`config.mk`:
```
export PLATFORM = ihp-sg13g2
export DESIGN_NAME = seg_scan_driver
export DESIGN_NICKNAME = d
export VERILOG_FILES = /design/src/rtl/seg_pkg.sv /design/src/rtl/bcd_to_seg.sv /design/src/rtl/seg_scan_driver.sv
export SDC_FILE = /design/constraint.sdc
export NUM_CORES = 1
export LEC_CHECK = 0
export BUFFER_PORTS_ARGS = -buffer_cell sg13g2_buf_2
export CORE_MARGIN = 22
export CORE_UTILIZATION = 35
export CTS_BUF_LIST = sg13g2_buf_2 sg13g2_buf_4 sg13g2_buf_8
export DETAILED_ROUTE_END_ITERATION = 6
export PLACE_DENSITY_LB_ADDON = 0.3
export SLEW_MARGIN = 0
export SYNTH_ARGS = -nofsm -noshare
export SYNTH_HDL_FRONTEND = slang
export SYNTH_SLANG_ARGS = --single-unit
```
`constraint.sdc`:
```
create_clock -name clk -period 1.4 [get_ports clk]
set_input_delay 0.21 -clock clk [delete_from_list [all_inputs] [get_ports clk]]
set_output_delay 0.21 -clock clk [all_outputs]
set_load 0.005 [all_outputs]
```
`src/rtl/seg_pkg.sv`:
```
// Shared types and active-low segment encodings for the seven-segment scan driver.
package seg_pkg;

  typedef enum logic [1:0] {
    DIG_ONES = 2'd0,
    DIG_TENS = 2'd1,
    DIG_MIN  = 2'd2
  } dig_e;

  // Segment order {g,f,e,d,c,b,a}, 0 = lit.
  localparam logic [6:0] SEG_0    = 7'b1000000;
  localparam logic [6:0] SEG_1    = 7'b1111001;
  localparam logic [6:0] SEG_2    = 7'b0100100;
  localparam logic [6:0] SEG_3    = 7'b0110000;
  localparam logic [6:0] SEG_4    = 7'b0011001;
  localparam logic [6:0] SEG_5    = 7'b0010010;
  localparam logic [6:0] SEG_6    = 7'b0000010;
  localparam logic [6:0] SEG_7    = 7'b1111000;
  localparam logic [6:0] SEG_8    = 7'b0000000;
  localparam logic [6:0] SEG_9    = 7'b0010000;
  localparam logic [6:0] SEG_DASH = 7'b0111111;
  localparam logic [6:0] SEG_OFF  = 7'b1111111;

  localparam logic [2:0] AN_OFF = 3'b111;

  function automatic logic [2:0] dig_an(input dig_e d);
    case (d)
      DIG_ONES: dig_an = 3'b110;
      DIG_TENS: dig_an = 3'b101;
      DIG_MIN:  dig_an = 3'b011;
      default:  dig_an = AN_OFF;
    endcase
  endfunction

endpackage

```
`src/rtl/bcd_to_seg.sv`:
```
// Combinational BCD nibble to active-low seven-segment decoder; non-decimal nibbles show a dash.
module bcd_to_seg
  import seg_pkg::*;
(
  input  logic [3:0] nib,
  output logic [6:0] seg
);

  always_comb begin
    seg = SEG_DASH;
    case (nib)
      4'd0: seg = SEG_0;
      4'd1: seg = SEG_1;
      4'd2: seg = SEG_2;
      4'd3: seg = SEG_3;
      4'd4: seg = SEG_4;
      4'd5: seg = SEG_5;
      4'd6: seg = SEG_6;
      4'd7: seg = SEG_7;
      4'd8: seg = SEG_8;
      4'd9: seg = SEG_9;
      default: seg = SEG_DASH;
    endcase
  end

endmodule

```
`src/rtl/seg_scan_driver.sv`:
```
// Three-digit multiplexed common-anode driver with per-frame latch, dead time and minutes blanking.
// Optional blink support is compiled in with SEG_BLINK_EN.
module seg_scan_driver
  import seg_pkg::*;
#(
  parameter int SCAN_DIV  = 2000,
  parameter int DEAD      = 4
`ifdef SEG_BLINK_EN
  ,
  parameter int BLINK_DIV = 64
`endif
) (
  input  logic        clk,
  input  logic        reset,
  input  logic [11:0] bcd,
  input  logic        blank,
`ifdef SEG_BLINK_EN
  input  logic        blink,
`endif
  output logic [6:0]  seg,
  output logic        dp,
  output logic [2:0]  an
);

  localparam int CW = (SCAN_DIV > 1) ? $clog2(SCAN_DIV) : 1;

  logic [CW-1:0] ctr;
  dig_e          idx;
  logic [11:0]   frm;
  logic [3:0]    nib;
  logic [6:0]    dec;
  logic          slot_end, frm_ld, dead, min_blank, dark, lit;

  assign slot_end  = (ctr == CW'(SCAN_DIV - 1));
  assign frm_ld    = slot_end && (idx == DIG_MIN);
  assign dead      = (ctr < CW'(DEAD));
  assign min_blank = (idx == DIG_MIN) && (frm[11:8] == 4'd0);
  assign lit       = !dark && !dead && !min_blank;

  always_comb begin
    nib = frm[3:0];
    case (idx)
      DIG_ONES: nib = frm[3:0];
      DIG_TENS: nib = frm[7:4];
      DIG_MIN:  nib = frm[11:8];
      default:  nib = frm[3:0];
    endcase
  end

  bcd_to_seg u_dec (.nib(nib), .seg(dec));

`ifdef SEG_BLINK_EN
  localparam int FW = (BLINK_DIV > 1) ? $clog2(BLINK_DIV) : 1;
  logic [FW-1:0] fcnt;
  logic          phase;

  // Dropping blink restarts the blink cadence so the next request begins lit.
  always_ff @(posedge clk) begin
    if (reset || !blink) begin
      fcnt  <= '0;
      phase <= 1'b0;
    end else if (frm_ld) begin
      if (fcnt == FW'(BLINK_DIV - 1)) begin
        fcnt  <= '0;
        phase <= ~phase;
      end else begin
        fcnt <= fcnt + 1'b1;
      end
    end
  end

  assign dark = blank || (blink && phase);
`else
  assign dark = blank;
`endif

  always_ff @(posedge clk) begin
    if (reset) begin
      ctr <= '0;
      idx <= DIG_ONES;
      frm <= '0;
    end else begin
      ctr <= slot_end ? '0 : ctr + 1'b1;
      if (slot_end) begin
        case (idx)
          DIG_ONES: idx <= DIG_TENS;
          DIG_TENS: idx <= DIG_MIN;
          default:  idx <= DIG_ONES;
        endcase
      end
      if (frm_ld) frm <= bcd;
    end
  end

  // Pins are registered from the pre-edge scan state, so they trail ctr/idx by one cycle.
  always_ff @(posedge clk) begin
    if (reset) begin
      an  <= AN_OFF;
      seg <= SEG_OFF;
      dp  <= 1'b1;
    end else begin
      an  <= lit ? dig_an(idx) : AN_OFF;
      seg <= (dark || min_blank) ? SEG_OFF : dec;
      dp  <= !(lit && (idx == DIG_MIN));
    end
  end

endmodule

```
======== After elaboration in Yosys (flattened, before gate mapping) ========
Memory sizes are Yosys's and may differ from the RTL's. A register that Yosys moved wholly into a read port is not among the register bits.
Cells that the tools add are included.
storage, ports and cells
  register bits ........................... 29
  bits in latches ......................... 0
  RAM bits ................................ 0
  memory bits (read-only) ................. 112
  bits of input ports ..................... 15
  output and inout bits ................... 11
  logic and storage cells ................. 30
  memories kept ........................... 1
cells by class
  add/sub/neg operators ................... 1
  multiply operators ...................... 0
  div/mod/pow operators ................... 0
  magnitude comparators ................... 1
  equality and inequality tests ........... 3
  shifts and indexed selects .............. 0
  muxes and demuxes ....................... 3
  bitwise operators ....................... 1
  reductions and logical operators ........ 15
memory list
  memory           depth  width  rd ports  clocked after memory_dff  write ports  line              source
  (no name shown)  16     7      1         1                         0            bcd_to_seg.sv:11  case (nib)
operators with widths
  kind                                                                   count
  11-bit by 1-bit adder with 11-bit output, second input constant        1
  11-bit equality test, second input constant                            1
  11-bit by 3-bit < comparator with 1-bit output, second input constant  1
  3-bit one-hot mux with 3 select lines                                  1
  4-bit one-hot mux with 2 select lines                                  1
  2-bit OR reduction                                                     3
  1-bit logical AND                                                      5
  1-bit logical NOT                                                      4
  4-bit logical NOT                                                      1
  2-bit one-hot mux with 2 select lines                                  1
  2-bit by 1-bit equality test with 1-bit output, second input constant  1
  2-bit equality test, second input constant                             1
  2-bit logical NOT                                                      1
  1-bit logical OR                                                       1
  1-bit NOT                                                              1

======== Longest topological paths before layout ========
Gate-level depths: netlist of run 1.
  word-level depth ........................ 6
  mapped depth ............................ 7
  mapped depth without buffers ............ 5

======== By module ========
From an unflattened synthesis of run 1, not the netlist that was laid out.
unflattened totals
  cell total of the unflattened synthesis .. 207
  area total of the unflattened synthesis .. 3420.1 um^2
modules (own cells, without submodules)
  module           times used  cells each  area each (um^2)  sequential area each (um^2)
  seg_scan_driver  1           185         3222.3            1763.6
  bcd_to_seg       1           22          197.7             0.0

======== Worst setup path after synthesis of run 1 ========
Ideal clock, no wire load.
  path kind ............................... register to register
  start ................................... reg idx[0]
  end ..................................... reg seg[0]
  setup time .............................. 126 ps
  data arrival time ....................... 973 ps
  data required time ...................... 1274 ps
  setup slack ............................. 301 ps
  stages on the path, launching flop included .. 8
  path buffers ............................ 2
  clock period less this slack ............ 1099 ps
  cells stage by stage .................... dfrbpq_1 -> buf_4 -> mux2_1 -> mux2_1 -> buf_2 -> and2_1 -> nor3_1 -> o21ai_1
on the way
  word-level cells in the longest chain between the ends .. 4
  elaborated cells between the ends (all ways) .. 6
  those cells by class .................... 2 x eq/ne; 1 x mux; 3 x reduce/logical
ends and longest elaborated chain
  element                       line                                          source
  start, declared               seg_scan_driver.sv:28                         dig_e idx;
  start signal, assigned        seg_scan_driver.sv:80                         idx <= DIG_ONES;
  start signal, assigned        seg_scan_driver.sv:86                         DIG_ONES: idx <= DIG_TENS;
  start signal, assigned        seg_scan_driver.sv:87                         DIG_TENS: idx <= DIG_MIN;
  2-bit equality test           seg_scan_driver.sv:37, seg_scan_driver.sv:42
  1-bit logical AND             seg_scan_driver.sv:37                         assign min_blank = (idx == DIG_MIN) && (frm[11:8] == 4'd0);
  1-bit logical OR              seg_scan_driver.sv:103                        seg <= (dark || min_blank) ? SEG_OFF : dec;
  2-bit OR reduction (no line)  n/a
  end, declared                 seg_scan_driver.sv:20                         output logic [6:0] seg,
Several ways; a longest one is shown, not always the timed one.
A chain may end at the register's enable or synchronous reset.

======== Final worst setup path of run 1 ========
Ends and elaborated chain as after synthesis.

==> results.md, run 1 <==
* Status: completed
* First-pass GRT wire length at around 7700 um
* Vias per cell at about 5
* Post-Syn Area at around 0.0033 sq mm
* Yosys warnings at 1
* Crit path capture type: flop
* Skew-Pair Late Insertion Delay at between 0.2 and 0.25 ns
* Crit path buffers/inverters at 2
* Port bufs at 25
* DIE AREA at 0.02008 sq mm
* Tmin final at ~1.3 ns
* Fin nets at roughly 270
* Synth cell types at 29
* Fin. max-slew vios at 0
* Die Span Y at 141.7 um
* Die X at ~140 um
* Layout fillers at roughly 590
* Overflow after GRT at 0
* Crit path max-delay family: multiplexers
* Setup Buffers After CTS at 0
* Final Total Pwr at 1.913 mW
* Max Clock Freq at roughly 0.78 GHz
* Initial antenna violation count at 0
* Setup TNS at 0 ns
* TritonCTS clock tree: done
* PD cells at a little under 500 mW/mm^2
* Total number of vias at around 1300
* Setup violators final at 0
* Pins over their fanout limit at 0
* Share of cells above drive strength 1 at between 20 and 25%
* Worst hold path class: input port to flop
* Largest net degree at the start of global routing at 9
* DRC at 0
* Crit-path max FO at 8
* Max VDD drop at 4.042 mV
* DRT iter0 DRCs at 84
* Seq/Total Area, Yosys at between 50% and 60%
* Total wire length at approximately 4700 um
* Clock slew seen by the registers of the worst setup and hold paths at roughly 0.040 ns
* Root Driver: buf_4
* Worst slew margin at between 90 and 100%
* 1st-pass router iterations at 4
* Synthesized instance count at between 150 and 200
* Worst path slowest cell: dfrbpq_1
* Placer congestion estimate at between 0.4 and 0.5
* Fin crit share at 91.84%
* FF+latch area at 0.001764 sq mm
* Metal4 Wirelength at roughly 19 um
* H-tree depth at 3
* # Max-Cap Violations at 0
* Vias in the first global route at 1400
* Cell Rows at 25
* Clk sink count at 36
* CORE AREA at between 0.009 and 0.01 sq mm
* Metal2 Routed Length at ~2400 um
* Metal3 routed WL at between 2000 and 2500 um
* Data arrival time of the worst path at approximately 1.4 ns
* Initial Utilization at between 30% and 40%
* Avg Synthesized Cell Area at roughly 18 sq um
* DR WL/cell at around 18 um
* Remaining antenna violation count at 0
* Antenna Diode Count at 0
* Endpoints failing hold at 0
* I/O Pins at 26
* Lkg Pwr at approximately 340 nW
* RSZ-0062 raised after global routing: false
* Area of the multi-input gates at approximately 0.0014 sq mm
* Critical Path Max Stage Delay at approximately 0.29 ns
* Dpl hpwl at 3721 um
* Critical path class: flop to flop
* R2R Path Start: idx[0]
* CTS Buf Count at 9
* Area Overhead vs Synth at 18.09%
* Worst hold start: bcd[2]
* Hold bufs inserted after CTS at 0
* CP Cell Sequence: buf_1, mux2_1, mux2_1, buf_1, a21oi_1, nor2_1, o21ai_1
* Tapcells at 0
* Clk_skew at between 0.002 and 0.003 ns
* Setup crit start kind: flop
* Yosys reg bits at 36
* Post-CTS sizing at 0
* CTS max path bufs at 2
* Worst-margin pin slew at roughly 0.22 ns
* Crit path from: idx[0]
* GRT Resource Usage Total at about 3.6%
* Critical path required time at roughly 1.5 ns
-- path summary, 6_finish.rpt --
kind             to  slack, ns  depth (start not counted)
max          seg[0]       0.11                          7
min          frm[2]       0.15                          3
max reg2reg  seg[0]       0.11                          7
min reg2reg  frm[6]       0.31                          2
-- synth_stat cells, drive strengths merged --
| cell type | number | share of area, % |
|---|---|---|
| dfrbpq | 36 | 53 |
| nand2 | 29 | 7.4 |
| nor2 | 23 | 5.0 |
| a21oi | 17 | 6.2 |
| buf | 12 | 4.0 |
| mux2 | 12 | 6.5 |
| o21ai | 8 | 2.2 |
| nand3 | 7 | 1.9 |
| xnor2 | 6 | 2.6 |
| xor2 | 5 | 2.2 |
| nand2b | 4 | 1.1 |
| nand4 | 4 | 1.3 |
| nor3 | 4 | 1.1 |
| and2 | 3 | 0.87 |
| inv | 3 | 0.49 |
| nor2b | 3 | 0.81 |
| nor4 | 3 | 1.3 |
| or2 | 3 | 0.87 |
| nand3b | 2 | 0.76 |
| and4 | 1 | 0.43 |
| tiehi | 1 | 0.22 |
-- metrics by stage --
step | hold WS [ns] | setup WS, ns | instances | area [sq um] | utilization (%)
floorplan | 0.2791 | 0.3012 | 221 | 3594 | -
global placement | 0.3003 | 0.1534 | 247 | 3792 | 41.18
detailed placement | 0.2978 | 0.1291 | 247 | 3792 | 41.18
CTS | 0.1406 | 0.1116 | 260 | 3945 | 42.84
global route | 0.1291 | 0.03288 | 260 | 3945 | 42.84
finish | 0.1532 | 0.1143 | 260 | 3945 | 42.84
-- cell usage in the layout (no fill, tap or decap), types with 2 or more instances in the layout --
master    count
dfrbpq_1     36
tiehi        36
buf_2        26
nor2_1       23
nand2_1      19
mux2_1       12
buf_1        11
nand2_2      10
a21oi_2      10
buf_4        10
o21ai_1       8
nand3_1       7
a21oi_1       7
inv_1         7
xnor2_1       6
xor2_1        5
nand4_1       4
nand2b_1      4
nor3_1        4
nor2b_1       3
or2_1         2
and2_1        2
nor4_1        2
nand3b_1      2
-- logic make-up after synthesis --
group / synth area share (%)
and+or+nand+nor: 22.81
DFF: 52.80
AOI/OAI and AO/OA: 8.419
buffers and inverters: 4.454
muxes: 6.518
xor gates and xnor gates: 4.780
other: 0.2173
-- routing by layer --
layer / GRT usage (%) / part of all wire [%]
Metal5: 0 / 0
Metal4: 0 / 0.40
Metal3: 6.183 / 48
Metal2: 8.487 / 52
-- where the power goes --
part,internal [mW],switching (mW)
sequential,1.37,0.00669
clock,0.244,0.231
combinational,0.0241,0.0334
total,1.64,0.272
-- state kept, by name, summed over array words and instances (netlist names) --
signal	count
an	3
ctr	11
dp	1
frm	12
idx	2
seg	7
-- area by class of cell --
class | count | share of cell area [%]
Sequential cell | 36 | 44.71
Multi-Input combinational cell | 134 | 36.02
Timing Repair Buffer | 38 | 8.372
Tie cell | 36 | 6.624
Clock buffer | 9 | 3.312
Clock inverter | 4 | 0.5520
Inverter | 3 | 0.4140
-- worst register-to-register path, stage delays in order, from the launching register on --
cell,delay [ns]
dfrbpq_1,0.29
buf_1,0.18
mux2_1,0.18
mux2_1,0.20
buf_1,0.11
a21oi_1,0.08
nor2_1,0.04
o21ai_1,0.08
No activity file was read; power rests on OpenSTA's default activity.
==> inputs of run 2 (changes only) <==
- CORE_ASPECT_RATIO: default -> 1.4
==> run 2 against run 1 <==
  * Cell area increased by 0.60%
  * Routed wire length up 2.5%
  * Utilization down 0.21 points
  * Combinational power up 4.3%
  * Via count rose by 2.2%
  * Total power is 0.34% higher
  * Sequential power is essentially flat
  * Hold slack got worse by 0.0051 ns
  * Largest power group unchanged
  * Critical path depth did not move
  * Register-to-register slack is essentially flat
  * Count of clock-buffer cells in the layout did not move
==> results.md, run 2 (synthesis gave the netlist of run 1 again) <==
* Status: completed
* Setup TNS at 0 ns
* Lkg Pwr at roughly 350 nW
* Remaining antenna violation count at 0
* Most frequent cells in the layout: dfrbpq_1 (36), tiehi (36), buf_2 (27)
* RSZ-0062 raised after global routing: false
* Fin. max-slew vios at 0
* Vias in the first global route at about 1300
* Crit path capture type: flop
* CTS max path bufs at 2
* Critical path required time at around 1.5 ns
* Overflow after GRT at 0
* PD cells at roughly 480 mW/mm^2
* Worst hold path class: input port to flop
* Endpoints failing hold at 0
* Total number of vias at between 1000 and 1500
* Data arrival time of the worst path at around 1.4 ns
* Clk sink count at 36
* R2R Path Start: idx[0]
* Vias per cell at slightly above 5
* Dpl hpwl at ~3800 um
* Skew-Pair Late Insertion Delay at about 0.23 ns
* Port bufs at 25
* Die Span Y at 159.6 um
* Largest register FFs at 12
* Root Driver: buf_4
* Hold path cells at 3
* DRC at 0
* Fin crit share at 91.97%
* Fin nets at roughly 280
* 1st-pass router iterations at 4
* Setup crit start kind: flop
* Hold bufs inserted after CTS at 0
* Largest net degree at the start of global routing at 9
* Clk_skew at ~0.0052 ns
* Cell area after layout at just under 0.004 sq mm
* Crit-path max FO at 7
* CTS Buf Count at 9
* Max VDD drop at approximately 5.8 mV
* Pins over their fanout limit at 0
* Die X at approximately 130 um
* Total wire length at approximately 4900 um
* Tmin final at roughly 1.3 ns
* Post-CTS sizing at 0
* DIE AREA at just over 0.02 sq mm
* Initial Utilization at roughly 36%
* Largest regs: frm x12, ctr x11, seg x7
* Clock slew seen by the registers of the worst setup and hold paths at approximately 0.040 ns
* Layout Utilization at a little over two fifths
* Antenna Diode Count at 0
* I/O Pins at 26
* Tapcells at 0
* Worst hold start: bcd[10]
* CP Cell Sequence: buf_1, mux2_1, mux2_1, buf_1, nor2_1, nor2_1, o21ai_1
* Placed Cells at 250
* Setup Buffers After CTS at 0
* Fin cells at around 260
* H-tree depth at 3
* Max Clock Freq at between 0.7 and 0.8 GHz
* Worst-margin pin slew at about 0.24 ns
* Worst slew margin at 90.56%
* Worst path slowest cell: dfrbpq_1
* DR WL/cell at between 15 and 20 um
* TritonCTS clock tree: done
* Area Overhead vs Synth at 18.79%
* Share of cells above drive strength 1 at around 23%
* Crit path from: idx[0]
* Layout fillers at 585
* First-pass GRT wire length at around 7800 um
* Post-DP Area at around 0.0038 sq mm
* DRT iter0 DRCs at 48
* Critical Path Max Stage Delay at about 0.28 ns
* Cell Rows at 30
* # Max-Cap Violations at 0
* GRT Resource Usage Total at 3.638%
* Largest Register: frm
* Placer congestion estimate at about 0.48
* Critical path class: flop to flop
* Reg2Reg Depth at 7
* CORE AREA at between 0.009 and 0.01 sq mm
* Final Total Pwr at ~1.9 mW
* Setup violators final at 0
* Initial antenna violation count at 0
-- run 2: cell type report --
class	instances	area, sq um	area share, %
clock buffers	9	130.6	3.292
clock inverters	4	21.77	0.5487
flip-flops and latches	36	1764	44.44
repair buffers	41	353.8	8.916
inverters	3	16.33	0.4115
multi-input cells	134	1421	35.80
tie cells	36	261.3	6.584
-- run 2: metal layers --
| layer | vias up | routed length (um) | track usage, % |
|---|---|---|---|
| Metal4 | 0 | 23 | 0 |
| Metal3 | 8 | 2059 | 5.414 |
| Metal1 | 766 | - | - |
| Metal2 | 549 | 2772 | 9.613 |
| Metal5 | - | 0 | 0 |
-- run 2: metrics by stage --
stage	hold WS (ns)	setup WS, ns
2_1_floorplan	0.2791	0.3012
3_3_place_gp	0.2931	0.1605
3_5_place_dp	0.2991	0.1369
4_1_cts	0.1400	0.1250
5_1_grt	0.1279	0.02058
6_report	0.1482	0.1124
-- run 2: final timing paths --
check	slack [ns]	endpoint
worst max-delay path	0.11	seg[2]
worst min-delay path	0.15	frm[10]
worst max register to register	0.11	seg[2]
worst min register to register	0.31	frm[5]
-- run 2: power by group --
part | internal [mW] | switching [mW]
registers | 1.37 | 0.00669
clock network | 0.243 | 0.236
logic | 0.0252 | 0.0347
total | 1.64 | 0.277
-- run 2: worst max-delay path, delay by kind of cell, from the launching register on --
family	cells	cell delay, ns
AOI/OAI and AO/OA	1	0.07
buffers and inverters	2	0.33
muxes	2	0.37
DFF	1	0.28
and+or+nand+nor	2	0.11
==> inputs of run 3 (changes only) <==
- clock period: 1.4 -> 1.6 ns (I/O delays scaled with it)
==> run 3 against run 2 <==
  * Clock skew is 0.00093 ns lower
  * Sequential power is 12% lower
  * Total power is 13% lower
  * Clock power is 14% lower
  * Setup slack better by 0.12 ns
  * Register-to-register slack better by 0.12 ns
  * Cell count is 1.9% lower
  * First-iteration DRC count is 65% higher
  * Global-route usage hardly changed
  * Maximum frequency is 5.6% lower
  * Highest routed layer unchanged
==> results.md, run 3 (synthesis gave the netlist of run 1 again) <==
* TritonCTS clock tree: done
* CP Cell Sequence: nand4_1, nor4_2, and2_2, buf_2, nand2_2, a21oi_2
* Setup violators final at 0
* Vias per cell at just over 5
* Crit-path max FO at 8
* Hold bufs inserted after CTS at 0
* PD cells at approximately 430 mW/mm^2
* 1st-pass router iterations at 4
* Largest net degree at the start of global routing at 9
* CTS Buf Count at 9
* Placer congestion estimate at between 0.4 and 0.5
* First-pass GRT wire length at approximately 8000 um
* Die Span Y at around 160 um
* Overflow after GRT at 0
* Largest register FFs at 12
* Layout fillers at 615
* Endpoints failing hold at 0
* Root Driver: buf_4
* Dpl hpwl at roughly 3700 um
* Crit path buffers/inverters at 1
* Fin crit share at 85.21%
* CTS max path bufs at 2
* Clk_skew at around 0.0043 ns
* Area of the multi-input gates at between 0.001 and 0.0015 sq mm
* Initial Utilization at between 30% and 40%
* H-tree depth at 3
* DRT iter0 DRCs at approximately 80
* RSZ-0062 raised after global routing: false
* Fin nets at between 200 and 300
* Max VDD drop at ~4.1 mV
* Setup TNS at 0 ns
* Total number of vias at about 1300
* Lkg Pwr at ~340 nW
* Fin. max-slew vios at 0
* Initial antenna violation count at 0
* CORE AREA at just over 0.009 sq mm
* Die X at between 100 and 150 um
* Reg2Reg Depth at 6
* Antenna Diode Count at 0
* Cell Rows at 30
* Max Clock Freq at 0.7335 GHz
* Largest Register: frm
* Status: completed
* DIE AREA at 0.02020 sq mm
* Remaining antenna violation count at 0
* Worst slew margin at between 80% and 90%
* Data arrival time of the worst path at 1.46 ns
* Setup crit start kind: flop
* Most frequent cells in the layout: dfrbpq_1 (36), tiehi (36), buf_2 (28)
* FF+latch area at between 0.0015 and 0.002 sq mm
* # Max-Cap Violations at 0
* Clk sink count at 36
* Post-CTS sizing at 0
* Crit path max-delay family: simple AND/OR/NAND/NOR gates
* Area Overhead vs Synth at 17.54%
* Skew-Pair Late Insertion Delay at between 0.2 and 0.25 ns
* Crit path capture type: flop
* Worst path slowest cell: nor4_2
* Clock slew seen by the registers of the worst setup and hold paths at around 0.04 ns
* DRC at 0
* GRT Resource Usage Total at between 3 and 4%
* Tmin final at around 1.4 ns
* Pins over their fanout limit at 0
* Vias in the first global route at around 1400
* Largest regs: frm x12, ctr x11, seg x7
* Worst-margin pin slew at between 0.2 and 0.3 ns
* Worst hold path class: input port to flop
* Total wire length at just under 5000 um
* I/O Pins at 26
* Critical path required time at around 1.7 ns
* Critical path class: flop to flop
* DR WL/cell at between 15 and 20 um
* Critical Path Stages at 6
* Setup Buffers After CTS at 0
* Port bufs at 25
* Hold path cells at 2
* Share of cells above drive strength 1 at 23.26%
* Tapcells at 0
* Layout Utilization at 42.18%
* Final Total Pwr at 1.673 mW
* Critical Path Max Stage Delay at between 0.3 and 0.4 ns
## run 3: changes by cell type in the layout (fill, tap and decap cells not counted)
cell,previous run,this run
buf_2,27,28
buf_1,13,8
buf_4,10,9
## run 3: area by class of cell
class                   instances  share of cell area (%)
repair buffers                 36                   7.948
tie cells                      36                   6.654
flip-flops and latches         36                   44.92
clock inverters                 4                  0.5545
inverters                       3                  0.4159
multi-input cells             134                   36.18
clock buffers                   9                   3.327
## run 3: final timing paths
path / startpoint / endpoint / slack [ns]
setup reg to reg: ctr[2] / frm[7] / 0.24
hold / removal: reset / ctr[3] / 0.17
hold reg to reg: frm[5] / frm[5] / 0.30
setup / recovery: ctr[2] / frm[7] / 0.24
## run 3: per-stage QoR
step / std cells / cell area, sq um / worst slack (ns) / hold slack (ns)
5_1_grt: 258 / 3926 / 0.1318 / 0.1493
3_5_place_dp: 245 / 3774 / 0.2439 / 0.2950
6_report: 258 / 3926 / 0.2367 / 0.1685
3_3_place_gp: 245 / 3774 / 0.3158 / 0.2936
2_1_floorplan: 221 / 3594 / 0.5012 / 0.2791
4_1_cts: 258 / 3926 / 0.2223 / 0.1572
## run 3: power by group
group	internal, mW	total [mW]	switching [mW]
registers	1.20	1.21	0.00571
clock network	0.213	0.414	0.201
logic	0.0208	0.0512	0.0304
## run 3: metal layers
metal,wire length (um),track usage (%)
Metal2,2792,9.407
Metal3,2000,5.609
Metal4,78,0
Metal5,0,0
